This design was run with modified .lib files in place of the original ASAP7 PDK's. Gate delays, capacitances and power were changed (see the excerpt below), so these are not the results of the original ASAP7. The PDK's .lef, .gds and wire RC files are unchanged.

**config.mk**
```make
export PLATFORM = asap7
export DESIGN_NAME = bus_grant_responder
export DESIGN_NICKNAME = d
export VERILOG_FILES = /design/src/rtl/bus_grant_responder.sv
export SDC_FILE = /design/constraint.sdc
export NUM_CORES = 1
export LEC_CHECK = 0
export BC_NLDM_LIB_FILES = /design/modified/asap7sc7p5t_AO_RVT_FF_nldm_211120.lib /design/modified/asap7sc7p5t_INVBUF_RVT_FF_nldm_220122.lib /design/modified/asap7sc7p5t_OA_RVT_FF_nldm_211120.lib /design/modified/asap7sc7p5t_SIMPLE_RVT_FF_nldm_211120.lib /design/modified/asap7sc7p5t_SEQ_RVT_FF_nldm_220123.lib
export BUFFER_PORTS_ARGS = -buffer_cell BUFx4_ASAP7_75t_R
export CAP_MARGIN = 15
export CORE_MARGIN = 1
export CORE_UTILIZATION = 25
export CORNER = BC
export CTS_CLUSTER_DIAMETER = 50
export DETAILED_ROUTE_END_ITERATION = 16
export PLACE_DENSITY_LB_ADDON = 0.1
export SYNTH_ARGS = -nofsm -noshare
export SYNTH_HDL_FRONTEND = slang
export SYNTH_SLANG_ARGS = --single-unit
```
**constraint.sdc**
```tcl
# times in ps, capacitances in fF
create_clock -name clk -period 385 [get_ports clk]
set_input_delay 38.5 -clock clk [delete_from_list [all_inputs] [get_ports clk]]
set_output_delay 38.5 -clock clk [all_outputs]
set_load 2 [all_outputs]
```
**src/rtl/bus_grant_responder.sv**
```systemverilog
// bus_grant_responder: responder side of the req/gnt/bus handshake.
// Detects a rising req, waits GNT_DELAY edges, pulses gnt for one cycle,
// captures the bus word on the grant edge into a FIFO and presents it on a
// valid/ready port. Requester protocol violations raise sticky error flags:
// [0] bus unstable, [1] request dropped, [2] grant timeout, [3] request held.
module bus_grant_responder #(
    parameter int DATA_W     = 32,
    parameter int GNT_DELAY  = 2,
    parameter int MAX_WAIT   = 6,
    parameter int FIFO_DEPTH = 4
) (
    input  logic              clk,
    input  logic              rst_n,
    input  logic              req,
    input  logic [DATA_W-1:0] bus,
    output logic              gnt,
    output logic              out_valid,
    input  logic              out_ready,
    output logic [DATA_W-1:0] out_data,
    input  logic              err_clr,
    output logic [3:0]        err_status
);

    localparam int PTR_W = (FIFO_DEPTH > 1) ? $clog2(FIFO_DEPTH) : 1;
    localparam int CNT_W = $clog2(MAX_WAIT + 2);

    // Counter saturates one past MAX_WAIT so the timeout compare fires once.
    localparam logic [CNT_W-1:0] DELAY_M1 = CNT_W'(GNT_DELAY - 1);
    localparam logic [CNT_W-1:0] MAX_C    = CNT_W'(MAX_WAIT);
    localparam logic [CNT_W-1:0] SAT_C    = CNT_W'(MAX_WAIT + 1);
    localparam logic [PTR_W:0]   DEPTH_C  = (PTR_W + 1)'(FIFO_DEPTH);

    typedef enum logic [1:0] {
        IDLE,
        WAIT,
        GNT,
        RELEASE
    } state_t;

    state_t            state_q, state_d;
    logic              req_q;
    logic [DATA_W-1:0] ref_q, ref_d;
    logic [CNT_W-1:0]  cnt_q, cnt_d;
    logic              gnt_d;
    logic [3:0]        err_set;

    logic              push, pop, space;
    logic [PTR_W-1:0]  wr_ptr, rd_ptr;
    logic [PTR_W:0]    count;
    logic [DATA_W-1:0] mem [FIFO_DEPTH];

    assign out_valid = (count != '0);
    assign pop       = out_valid && out_ready;
    // A pop at this edge frees a slot for a grant decided at the same edge.
    assign space     = (count < DEPTH_C) || pop;
    assign out_data  = out_valid ? mem[rd_ptr] : '0;

    // Next-state, grant and error-detection decode for the handshake FSM.
    always_comb begin
        // NOTE: every output gets a default first so no path infers a latch.
        state_d = state_q;
        ref_d   = ref_q;
        cnt_d   = cnt_q;
        gnt_d   = 1'b0;
        err_set = '0;
        push    = 1'b0;
        unique case (state_q)
            IDLE: begin
                if (req && !req_q) begin
                    ref_d = bus;
                    cnt_d = CNT_W'(1);
                    if (GNT_DELAY == 1 && space) begin
                        gnt_d   = 1'b1;
                        state_d = GNT;
                    end else begin
                        state_d = WAIT;
                    end
                end
            end
            WAIT: begin
                if (bus != ref_q) err_set[0] = 1'b1;
                if (cnt_q == MAX_C) err_set[2] = 1'b1;
                if (cnt_q != SAT_C) cnt_d = cnt_q + 1'b1;
                if (!req) begin
                    err_set[1] = 1'b1;
                    state_d    = IDLE;
                end else if (cnt_q >= DELAY_M1 && space) begin
                    gnt_d   = 1'b1;
                    state_d = GNT;
                end
            end
            GNT: begin
                push = 1'b1;
                if (bus != ref_q) err_set[0] = 1'b1;
                state_d = RELEASE;
            end
            RELEASE: begin
                if (req) err_set[3] = 1'b1;
                state_d = IDLE;
            end
            default: state_d = IDLE;
        endcase
    end

    // FSM state, request history, reference word and grant register.
    always_ff @(posedge clk or negedge rst_n) begin
        if (!rst_n) begin
            state_q <= IDLE;
            req_q   <= 1'b0;
            ref_q   <= '0;
            cnt_q   <= '0;
            gnt     <= 1'b0;
        end else begin
            // NOTE: non-blocking assignments so all registers update together.
            state_q <= state_d;
            req_q   <= req;
            ref_q   <= ref_d;
            cnt_q   <= cnt_d;
            gnt     <= gnt_d;
        end
    end

    // Sticky error flags; a flag being set wins over a same-cycle clear.
    always_ff @(posedge clk or negedge rst_n) begin
        if (!rst_n) begin
            err_status <= '0;
        end else begin
            err_status <= (err_status & ~{4{err_clr}}) | err_set;
        end
    end

    // FIFO pointers and occupancy.
    always_ff @(posedge clk or negedge rst_n) begin
        if (!rst_n) begin
            wr_ptr <= '0;
            rd_ptr <= '0;
            count  <= '0;
        end else begin
            if (push) wr_ptr <= wr_ptr + 1'b1;
            if (pop)  rd_ptr <= rd_ptr + 1'b1;
            case ({push, pop})
                2'b10:   count <= count + 1'b1;
                2'b01:   count <= count - 1'b1;
                default: count <= count;
            endcase
        end
    end

    // FIFO storage write.
    // NOTE: storage is not reset; out_data is masked to zero while empty.
    always_ff @(posedge clk) begin
        if (push) mem[wr_ptr] <= bus;
    end

endmodule
```
**asap7_excerpts/config.mk**
```make
# From asap7/config.mk (excerpt)
# A value set with ?= is a default, which the design's own settings replace.
export DONT_USE_CELLS          = *x1p*_ASAP7* *xp*_ASAP7*
export DONT_USE_CELLS          += SDF* ICG*
export PLACE_DENSITY ?= 0.60
export MIN_ROUTING_LAYER       ?= M2
export MIN_CLK_ROUTING_LAYER   ?= M4
export MAX_ROUTING_LAYER       ?= M7
```
**asap7_excerpts/tech.lef**
```lef
# From asap7/lef/asap7_tech_1x_201209.lef (excerpt)
LAYER M1
  TYPE ROUTING ;
  DIRECTION VERTICAL ;
  PITCH 0.036 ;
  WIDTH 0.018 ;
END M1
LAYER M2
  TYPE ROUTING ;
  DIRECTION HORIZONTAL ;
  WIDTH 0.018 ;
  PITCH 0.045 0.036 ;
END M2
LAYER M3
  TYPE ROUTING ;
  DIRECTION VERTICAL ;
  PITCH 0.036 ;
  WIDTH 0.018 ;
END M3
LAYER M4
  TYPE ROUTING ;
  DIRECTION HORIZONTAL ;
  PITCH 0.048 ;
  WIDTH 0.024 ;
END M4
LAYER M5
  TYPE ROUTING ;
  DIRECTION VERTICAL ;
  PITCH 0.048 ;
  WIDTH 0.024 ;
END M5
LAYER M6
  TYPE ROUTING ;
  DIRECTION HORIZONTAL ;
  PITCH 0.064 ;
  WIDTH 0.032 ;
END M6
LAYER M7
  TYPE ROUTING ;
  DIRECTION VERTICAL ;
  PITCH 0.064 ;
  WIDTH 0.032 ;
  TYPE ROUTING ;
  DIRECTION VERTICAL ;
END M7
# From asap7/lef/asap7sc7p5t_28_R_1x_220121a.lef (excerpt)
SITE asap7sc7p5t
  CLASS CORE ;
  SIZE 0.054 BY 0.270 ;
END asap7sc7p5t
```
**asap7_excerpts/setRC.tcl**
```tcl
# From asap7/setRC.tcl (excerpt)
# Resistance in kohm and capacitance in fF, per um of wire. Final timing uses extracted values instead.
set_layer_rc -layer M2 -resistance 4.62311E-02 -capacitance 1.84542E-01
set_layer_rc -layer M3 -resistance 3.63251E-02 -capacitance 1.53955E-01
set_layer_rc -layer M4 -resistance 2.03083E-02 -capacitance 1.89434E-01
set_layer_rc -layer M5 -resistance 1.93005E-02 -capacitance 1.71593E-01
set_layer_rc -layer M6 -resistance 1.18619E-02 -capacitance 1.76146E-01
set_layer_rc -layer M7 -resistance 1.25311E-02 -capacitance 1.47030E-01
set_wire_rc -signal -resistance 3.23151E-02 -capacitance 1.73323E-01
set_wire_rc -clock -resistance 5.13971E-02 -capacitance 1.44549E-01
```
**asap7_excerpts/modified/cells.lib**
```liberty
/* Modified .lib (not the original ASAP7 values) */
/* An excerpt, not the whole library; the values are the modified ones that the flow read. It holds,
   for a selection of cell families, the type with the most instances after synthesis. Some cells of
   the worst setup path after layout are included. Delay tables are given for some arcs of that
   path, cut to the rows and columns near its slews and loads. Of an arc's conditions, only those
   that set its delay on the path are kept. The other tables are samples, cut to their first index
   points. All files have the units and conditions of the first. Other cells, attributes and tables
   are omitted. */
/* /design/modified/asap7sc7p5t_AO_RVT_FF_nldm_211120.lib (modified) */
library (asap7sc7p5t_AO_RVT_FF_nldm_211120) {
  delay_model : table_lookup;
  capacitive_load_unit (1,ff);
  leakage_power_unit : "1pW";
  time_unit : "1ps";
  voltage_unit : "1V";
  input_threshold_pct_fall : 50;
  input_threshold_pct_rise : 50;
  nom_voltage : 0.77;
  output_threshold_pct_fall : 50;
  output_threshold_pct_rise : 50;
  slew_lower_threshold_pct_fall : 10;
  slew_lower_threshold_pct_rise : 10;
  slew_upper_threshold_pct_fall : 90;
  slew_upper_threshold_pct_rise : 90;
  lu_table_template (delay_template_7x7_x1) {
    variable_1 : input_net_transition;
    variable_2 : total_output_net_capacitance;
  }
  power_lut_template (power_template_7x7_x1) {
    variable_1 : input_transition_time;
    variable_2 : total_output_net_capacitance;
  }
  cell (AO21x1_ASAP7_75t_R) {
    area : 0.08748;
    leakage_power () {
      value : 61.5113;
    }
    pin (Y) {
      direction : output;
      function : "(A1 * A2) + (B)";
      timing () {
        related_pin : "A1";
        timing_sense : positive_unate;
        timing_type : combinational;
        cell_rise (delay_template_7x7_x1) {
          index_1 ("5, 10, 20");
          index_2 ("0.72, 1.44");
          values ( \
            "22.396, 26.5276", \
            "23.9907, 28.129", \
            "26.631, 30.845" \
          );
        }
      }
      internal_power () {
        related_pin : "B";
        when : "(!A1 * !A2)";
        rise_power (power_template_7x7_x1) {
          index_1 ("5, 10, 20");
          index_2 ("0.72, 1.44, 2.88");
          values ( \
            "0.143247, 0.149986, 0.155831", \
            "0.136369, 0.141915, 0.147964", \
            "0.132342, 0.137369, 0.143757" \
          );
        }
      }
    }
    pin (A1) {
      direction : input;
      capacitance : 0.626208;
    }
    pin (A2) {
      direction : input;
      capacitance : 0.640515;
    }
    pin (B) {
      direction : input;
      capacitance : 0.640808;
    }
  }
}
/* /design/modified/asap7sc7p5t_INVBUF_RVT_FF_nldm_220122.lib (modified) */
library (asap7sc7p5t_INVBUF_RVT_FF_nldm_211120) {
  lu_table_template (delay_template_7x7_x1) {
    variable_1 : input_net_transition;
    variable_2 : total_output_net_capacitance;
  }
  cell (BUFx16f_ASAP7_75t_R) {
    area : 0.32076;
    pin (Y) {
      direction : output;
      function : "A";
      timing () {
        related_pin : "A";
        timing_sense : positive_unate;
        timing_type : combinational;
        cell_fall (delay_template_7x7_x1) {
          index_1 ("5, 10, 20");
          index_2 ("11.52, 23.04, 46.08");
          values ( \
            "20.0269, 23.3987, 29.2202", \
            "22.2143, 25.594, 31.4031", \
            "26.386, 29.7627, 35.5783" \
          );
        }
      }
    }
    pin (A) {
      direction : input;
      capacitance : 2.5975;
    }
  }
  cell (BUFx2_ASAP7_75t_R) {
    area : 0.0729;
    leakage_power () {
      value : 60.0152;
    }
    pin (Y) {
      direction : output;
      function : "A";
    }
    pin (A) {
      direction : input;
      capacitance : 0.577042;
    }
  }
  cell (BUFx3_ASAP7_75t_R) {
    area : 0.08748;
    pin (Y) {
      direction : output;
      function : "A";
      timing () {
        related_pin : "A";
        timing_sense : positive_unate;
        timing_type : combinational;
        cell_fall (delay_template_7x7_x1) {
          index_1 ("20, 40, 80, 160");
          index_2 ("2.88, 5.76, 11.52");
          values ( \
            "24.0257, 27.5548, 33.8109", \
            "30.1516, 33.8372, 40.2164", \
            "38.7381, 42.6335, 49.1624", \
            "50.4988, 54.7907, 61.678" \
          );
        }
      }
    }
    pin (A) {
      direction : input;
      capacitance : 0.693513;
    }
  }
  cell (BUFx4_ASAP7_75t_R) {
    area : 0.10206;
    pin (Y) {
      direction : output;
      function : "A";
      timing () {
        related_pin : "A";
        timing_sense : positive_unate;
        timing_type : combinational;
        cell_rise (delay_template_7x7_x1) {
          index_1 ("5, 10");
          index_2 ("2.88, 5.76");
          values ( \
            "23.3243, 26.7918", \
            "25.3408, 28.8913" \
          );
        }
      }
    }
    pin (A) {
      direction : input;
      capacitance : 0.581966;
    }
  }
  cell (INVx1_ASAP7_75t_R) {
    area : 0.04374;
    leakage_power () {
      value : 14.025;
    }
    pin (Y) {
      direction : output;
      function : "!A";
      timing () {
        related_pin : "A";
        timing_sense : negative_unate;
        timing_type : combinational;
        cell_rise (delay_template_7x7_x1) {
          index_1 ("5, 10");
          index_2 ("0.72, 1.44");
          values ( \
            "9.36947, 12.9321", \
            "12.0358, 15.9658" \
          );
        }
      }
    }
    pin (A) {
      direction : input;
      capacitance : 0.499113;
    }
  }
}
/* /design/modified/asap7sc7p5t_OA_RVT_FF_nldm_211120.lib (modified) */
library (asap7sc7p5t_OA_RVT_FF_nldm_211120) {
  lu_table_template (delay_template_7x7_x1) {
    variable_1 : input_net_transition;
    variable_2 : total_output_net_capacitance;
  }
  cell (OA211x2_ASAP7_75t_R) {
    area : 0.11664;
    leakage_power () {
      value : 70.3168;
    }
    pin (Y) {
      direction : output;
      function : "(A1 * B * C) + (A2 * B * C)";
      timing () {
        related_pin : "B";
        timing_sense : positive_unate;
        timing_type : combinational;
        when : "(A1 * !A2 * C)";
        cell_rise (delay_template_7x7_x1) {
          index_1 ("20, 40");
          index_2 ("1.44, 2.88, 5.76");
          values ( \
            "30.5445, 34.3373, 40.64", \
            "34.9543, 38.7794, 45.1653" \
          );
        }
      }
    }
    pin (A1) {
      direction : input;
      capacitance : 0.438344;
    }
    pin (A2) {
      direction : input;
      capacitance : 0.462039;
    }
    pin (B) {
      direction : input;
      capacitance : 0.353984;
    }
    pin (C) {
      direction : input;
      capacitance : 0.362281;
    }
  }
}
/* /design/modified/asap7sc7p5t_SIMPLE_RVT_FF_nldm_211120.lib (modified) */
library (asap7sc7p5t_SIMPLE_RVT_FF_nldm_250407) {
  lu_table_template (delay_template_7x7) {
    variable_1 : input_net_transition;
    variable_2 : total_output_net_capacitance;
  }
  power_lut_template (power_template_7x7) {
    variable_1 : input_transition_time;
    variable_2 : total_output_net_capacitance;
  }
  cell (AND4x1_ASAP7_75t_R) {
    area : 0.10206;
    cell_leakage_power : 46.8537;
    leakage_power () {
      value : 46.8537;
    }
    pin (Y) {
      direction : output;
      function : "(A * B * C * D)";
      timing () {
        related_pin : "A";
        timing_sense : positive_unate;
        timing_type : combinational;
        cell_rise (delay_template_7x7) {
          index_1 ("5, 10, 20");
          index_2 ("0.72, 1.44");
          values ( \
            "29.1225, 33.537", \
            "30.8936, 35.3061", \
            "34.8581, 39.2506" \
          );
        }
      }
    }
    pin (A) {
      direction : input;
      capacitance : 0.651014;
    }
    pin (B) {
      direction : input;
      capacitance : 0.60772;
    }
    pin (C) {
      direction : input;
      capacitance : 0.60599;
    }
    pin (D) {
      direction : input;
      capacitance : 0.623755;
    }
  }
  cell (NAND2x1_ASAP7_75t_R) {
    area : 0.08748;
    cell_leakage_power : 48.195;
    leakage_power () {
      value : 48.195;
    }
    pin (Y) {
      direction : output;
      function : "(!A) + (!B)";
      timing () {
        related_pin : "A";
        timing_sense : negative_unate;
        timing_type : combinational;
        cell_rise (delay_template_7x7) {
          index_1 ("10, 20, 40");
          index_2 ("0.72, 1.44, 2.88");
          values ( \
            "13.3395, 16.1996, 21.7641", \
            "17.4579, 20.8611, 26.6449", \
            "23.4193, 27.7931, 35.3292" \
          );
        }
      }
    }
    pin (A) {
      direction : input;
      capacitance : 0.809235;
    }
    pin (B) {
      direction : input;
      capacitance : 0.810412;
    }
  }
  cell (NOR2x1_ASAP7_75t_R) {
    area : 0.08748;
    cell_leakage_power : 22.019;
    leakage_power () {
      value : 22.019;
    }
    pin (Y) {
      direction : output;
      function : "(!A * !B)";
      timing () {
        related_pin : "A";
        timing_sense : negative_unate;
        timing_type : combinational;
        cell_rise (delay_template_7x7) {
          index_1 ("5, 10");
          index_2 ("0.72, 1.44");
          values ( \
            "9.06105, 11.5838", \
            "10.6886, 13.2919" \
          );
        }
      }
      internal_power () {
        related_pin : "B";
        rise_power (power_template_7x7) {
          index_1 ("5, 10, 20");
          index_2 ("0.72, 1.44, 2.88");
          values ( \
            "0.582777, 0.596245, 0.607077", \
            "0.567803, 0.578972, 0.593691", \
            "0.565157, 0.570824, 0.580211" \
          );
        }
      }
    }
    pin (A) {
      direction : input;
      capacitance : 1.05676;
    }
    pin (B) {
      direction : input;
      capacitance : 1.07106;
    }
  }
  cell (OR3x1_ASAP7_75t_R) {
    area : 0.08748;
    cell_leakage_power : 44.4121;
    leakage_power () {
      value : 44.4121;
    }
    pin (Y) {
      direction : output;
      function : "(A) + (B) + (C)";
      timing () {
        related_pin : "A";
        timing_sense : positive_unate;
        timing_type : combinational;
        cell_rise (delay_template_7x7) {
          index_1 ("5, 10, 20");
          index_2 ("0.72, 1.44");
          values ( \
            "16.8755, 20.3917", \
            "19.2528, 22.7734", \
            "22.5, 26.0713" \
          );
        }
      }
    }
    pin (A) {
      direction : input;
      capacitance : 0.575252;
    }
    pin (B) {
      direction : input;
      capacitance : 0.539605;
    }
    pin (C) {
      direction : input;
      capacitance : 0.568716;
    }
  }
  cell (TIEHIx1_ASAP7_75t_R) {
    area : 0.04374;
    cell_leakage_power : 0.345938;
    leakage_power () {
      value : 0.345938;
    }
    pin (H) {
      direction : output;
      function : "1";
    }
  }
  cell (XOR2x2_ASAP7_75t_R) {
    area : 0.16038;
    cell_leakage_power : 64.6652;
    leakage_power () {
      value : 64.6652;
    }
    pin (Y) {
      direction : output;
      function : "(A * !B) + (!A * B)";
      timing () {
        related_pin : "A";
        timing_sense : non_unate;
        timing_type : combinational;
        cell_rise (delay_template_7x7) {
          index_1 ("5, 10, 20");
          index_2 ("1.44, 2.88");
          values ( \
            "37.084, 41.2344", \
            "39.4396, 43.5966", \
            "43.5364, 47.6969" \
          );
        }
      }
    }
    pin (A) {
      direction : input;
      capacitance : 0.826536;
    }
    pin (B) {
      direction : input;
      capacitance : 0.897844;
    }
  }
}
/* /design/modified/asap7sc7p5t_SEQ_RVT_FF_nldm_220123.lib (modified) */
library (asap7sc7p5t_SEQ_RVT_FF_nldm_220123) {
  lu_table_template (delay_template_7x7) {
    variable_1 : input_net_transition;
    variable_2 : total_output_net_capacitance;
  }
  power_lut_template (passive_power_template_7x1) {
    variable_1 : input_transition_time;
  }
  cell (DFFASRHQNx1_ASAP7_75t_R) {
    area : 0.37908;
    pin (QN) {
      direction : output;
      function : "IQN";
      timing () {
        related_pin : "CLK";
        timing_sense : non_unate;
        timing_type : rising_edge;
        cell_fall (delay_template_7x7) {
          index_1 ("5, 10, 20");
          index_2 ("2.88, 5.76");
          values ( \
            "66.8619, 80.6376", \
            "69.0611, 82.8326", \
            "73.0717, 86.8439" \
          );
        }
      }
    }
    pin (CLK) {
      direction : input;
      capacitance : 0.442774;
    }
    pin (D) {
      direction : input;
      capacitance : 0.548618;
    }
    pin (RESETN) {
      direction : input;
      capacitance : 0.70656;
    }
    pin (SETN) {
      direction : input;
      capacitance : 1.02472;
    }
    ff (IQN,IQNN) {
      clear : "!SETN";
      clocked_on : "CLK";
      next_state : "!D";
      preset : "!RESETN";
    }
  }
  cell (DFFHQNx1_ASAP7_75t_R) {
    area : 0.2916;
    leakage_power () {
      value : 64.8001;
    }
    pin (QN) {
      direction : output;
      function : "IQN";
    }
    pin (CLK) {
      direction : input;
      capacitance : 0.459369;
      internal_power () {
        when : "(!D * !QN)";
        fall_power (passive_power_template_7x1) {
          index_1 ("5, 10, 20");
          values ( \
            "0.875926, 0.868855, 0.862562" \
          );
        }
      }
    }
    pin (D) {
      direction : input;
      capacitance : 0.546788;
    }
    ff (IQN,IQNN) {
      clocked_on : "CLK";
      next_state : "!D";
    }
  }
}
```
The following results are with the modified .lib, not the original.
* The excerpt's cells in the synthesized netlist
Cells by type:
- NOR2x1 | count 157, total area 13.734 sq um
- DFFHQNx1 | count 128, total area 37.325 sq um
- AO21x1 | count 121, total area 10.585 sq um
- INVx1 | count 82, total area 3.587 sq um
- NAND2x1 | count 74, total area 6.474 sq um
- OA211x2 | count 65, total area 7.582 sq um
- DFFASRHQNx1 | count 50, total area 18.954 sq um
- XOR2x2 | count 32, total area 5.132 sq um
- BUFx2 | count 31, total area 2.260 sq um
- BUFx3 | count 14, total area 1.225 sq um
- AND4x1 | count 7, total area 0.714 sq um
- OR3x1 | count 5, total area 0.437 sq um
- TIEHIx1 | count 1, total area 0.044 sq um
- other types (18) | count 128, total area 15.105 sq um
- all cells | count 895, total area 123.157 sq um

* Worst setup path after layout, arc by arc
Extracted parasitics: loads include the wires, and delays are computed at the effective capacitance, not at the whole load.
Start of the path: path kind reg2out, clock arrival at the launching flip-flop 81.2 ps
Arcs:
- DFFASRHQNx1 | arc CLK->QN, edge in and out rise->fall, wire delay to the input 0.0 ps, slew at the input 14.8 ps, load 5.28 fF, cell delay 82.3 ps
- BUFx3 | arc A->Y, edge in and out fall->fall, wire delay to the input 0.2 ps, slew at the input 56.9 ps, load 4.63 fF, cell delay 35.3 ps
- BUFx16f | arc A->Y, edge in and out fall->fall, wire delay to the input 2.1 ps, slew at the input 18.9 ps, load 34.50 fF, cell delay 28.6 ps
- NAND2x1 | arc A->Y, edge in and out fall->rise, wire delay to the input 9.6 ps, slew at the input 39.6 ps, load 0.45 fF, cell delay 21.7 ps
- OA211x2 | arc B->Y, edge in and out rise->rise, wire delay to the input 0.0 ps, slew at the input 21.6 ps, load 0.54 fF, cell delay 28.5 ps
- OA21x2 | arc A1->Y, edge in and out rise->rise, wire delay to the input 0.0 ps, slew at the input 10.4 ps, load 0.66 fF, cell delay 21.1 ps
- BUFx4 | arc A->Y, edge in and out rise->rise, wire delay to the input 0.1 ps, slew at the input 9.7 ps, load 2.27 fF, cell delay 24.4 ps
At the end point: data arrival time 335.4 ps, data required time 346.5 ps, path slack 11.1 ps

The following results are with the modified .lib, not the original.
==> flow_summary.yaml <==
synthesis:
  synth_seq_cells: 178
  yosys.area_share.xor_xnor_pct: 4.949
  yosysSeqAreaShare_pct: 45.70
  yosys_warnings: 1
  yosys.area_share.adder_pct: 0
  synth_top_area_cell: "DFFHQNx1"
  synth_top_area_share_pct: 30.31
  synth-simple-area-share_pct: 18.61
  synth_comb_area_leader: "compound AO/OA/AOI/OAI gates"
  ys_types: 31
  synth_compound_area_share_pct: 22.27
  syn_area_per_cell_um2: 0.1376
  syn_inst: 895
  mappedNetlistArea_um2: 123.2
  synthTopCellsByArea: "DFFHQNx1, DFFASRHQNx1, NOR2x1"
critical_path:
  rr_worst_depth: 5
  crit_arrival_ps: 335
  crit_path_cell_trace: "BUFx3 -> BUFx16f -> NAND2x1 -> OA211x2 -> OA21x2 -> BUFx4"
  r2r_end: "mem[1][23]"
  slowest_stage: "DFFASRHQNx1"
  worstSetupPathType: "reg -> out"
  critPathMaxFanout: 32
  critical_path_required_ps: 347
  crit_path_start_kind: "flop"
  regToRegStartpoint: "state_q[1]"
  endpoint_kind: "output pin"
  slowest_delay_ps: 82
  reg2reg_slack_ps: 57
min_path:
  hold_start: "bus[13]"
  hp-class: "in -> reg"
  min_path_cells: 3
  holdPathEnd: "ref_q[13]"
routing:
  ant_nets: 0
  m2Wirelength_mm: 1.314
  routed.top_layer: "M5"
  via_count: 7905
  drc: 0
  wl_m3_mm: 1.227
  wl_per_cell_um: 2.242
  m4_length_um: 116
  vias_per_cell: 6.495
  first_pass_iters: 3
  postRouteWirelength_mm: 2.729
  drt_iter0_drc: 143
die:
  die_width_um: 24.20
  num_io_pins: 75
  dieArea_um2: 585.4
  die_y_um: 24.20
  rows: 81
  core_area_um2: 484.2
  start_util_pct: 25.44
timing:
  tightest_slew_ps: 219.0
  max-slew-margin-rel_pct: 31.56
  setup_ws_ps: 11.06
  min_period_over_period_pct: 97.13
  fin_crit_ps: 373.9
  skew_ps: 7.073
  setup_viol: 0
  rsz0062_at_grt: "yes"
  final_max_slew_viol_count: 0
  hold_violations: 0
  maxClockFrequency_mhz: 2674
cells_and_area:
  areaGrowthSynthToFinish_pct: 19.26
  layout_commonest_cell: "NOR2x1"
  diodes: 0
  fillers: 2256
  drive_above_1_share_pct: 37.06
  fin_nets: 1079
  utilization_pct: 30.33
  final_cell_mix: "NOR2x1, DFFHQNx1, AO21x1"
pwr:
  p_per_area_mw_per_mm2: 29310
  peakVddDrop_mv: 4.804
  total_power_uw: 4305
  leakage_uw: 0.04956
clock_tree:
  clk_path_buf_depth: 2
  cts_tree: "built"
  htree_levels: 4
  clock_latency_ps: 81
  cts_root_buffer: "BUFx8"
  cts.sinks: 178
  numCtsBuffers: 17
  cts.clk_slew.worst_paths_ps: 15
placement:
  portBuffers: 74
  hpwl_mm: 1.680
  place_congestion: 0.5102
  dp_slack_ps: 62.60
global_route:
  grtUsageTotal_pct: 5.621
  overflow: 0
  grt_max_degree: 65
  grt_pass1_vias: 7205
  grt_pass1_wl_mm: 3.997
run_status:
  outcome: "completed"
job:
  cap_violations: 0
==> where the power goes <==
| group | internal (uW) | leakage, uW | switching [uW] |
|---|---|---|---|
| registers | 1500 | 0.0112 | 246 |
| clock network | 341 | 0.00468 | 297 |
| logic | 1140 | 0.0337 | 775 |
==> logic make-up after synthesis <==
group	count (synthesis)
xor gates and xnor gates	38
DFF	178
and+or+nand+nor	259
AOI/OAI and AO/OA	275
buffers and inverters	144
other	1
==> cell type report <==
| cell class | count | area, um2 | share of cell area (%) |
|---|---|---|---|
| multi-input cells | 572 | 58.01 | 39.50 |
| flip-flops and latches | 178 | 56.28 | 38.32 |
| repair buffers | 140 | 14.51 | 9.877 |
| clock buffers | 21 | 6.240 | 4.249 |
| well taps | 162 | 4.724 | 3.216 |
| inverters | 83 | 3.674 | 2.501 |
| tie cells | 50 | 2.187 | 1.489 |
| clock inverters | 11 | 1.254 | 0.8537 |
==> synthesized netlist by cell type (all sizes together) <==
library cell    n
BUF            61
OR3             5
DFFHQN        128
XOR2           32
TIEHI           1
AND3            7
OA211          65
OAI22           1
AO21          159
NOR2          157
XNOR2           6
OAI21           2
AOI21           1
AND5            2
OA21           41
OR2             2
DFFASRHQN      50
AND2            3
OR4             2
AO32            6
AND4            7
NAND2          74
INV            83
==> worst max-delay path, delay by kind of cell (launching register included) <==
family	cells	cell delay, ps
compound gates	2	50
flops	1	82
buf+inv	3	88
simple gates	1	22
==> sequential cells by signal, indices dropped and copies added (netlist names) <==
register	count
count	3
cnt_q	3
state_q	2
err_status	4
req_q	1
ref_q	32
mem	128
rd_ptr	2
gnt	1
wr_ptr	2
==> how the worst max path moves through the flow <==
| stage | from | endpoint | slack, ps | depth (start not counted) |
|---|---|---|---|---|
| after floorplan | state_q[1] | mem[3][10] | 108 | 7 |
| after global placement | state_q[1] | mem[1][23] | 66 | 6 |
| after detailed placement | state_q[1] | mem[1][23] | 63 | 6 |
| after CTS | count[0] | out_data[17] | 1 | 5 |
| after global routing | rd_ptr[1] | out_data[18] | -3 | 6 |
| final | rd_ptr[1] | out_data[24] | 11 | 6 |
==> repair_timing <==
action	in CTS	in global routing
setup buffers	1	5
hold buffers	40	1
resized for setup	0	33
endpoints found under the setup margin	7	32
pin swaps	0	17
cloned	1	5
endpoints found under the hold margin	212	1
==> layer usage <==
metal	global-route usage, %	vias up
M1	-	3184
M2	13.67	4466
M3	10.17	197
M4	2.019	58
M5	1.865	0
M6	0	0
M7	0	-
==> metrics by stage <==
step	instance area [um2]	instances	TNS [ps]	hold slack, ps
finish	146.9	1217	0	6.599
global route	146.9	1217	-19.24	1.509
CTS	143.7	1207	0	0.1097
detailed placement	132.8	1133	0	49.57
global placement	132.8	1133	0	49.72
floorplan	125.3	944	0	14.33
Note: power is estimated with default switching activity, not from simulation.
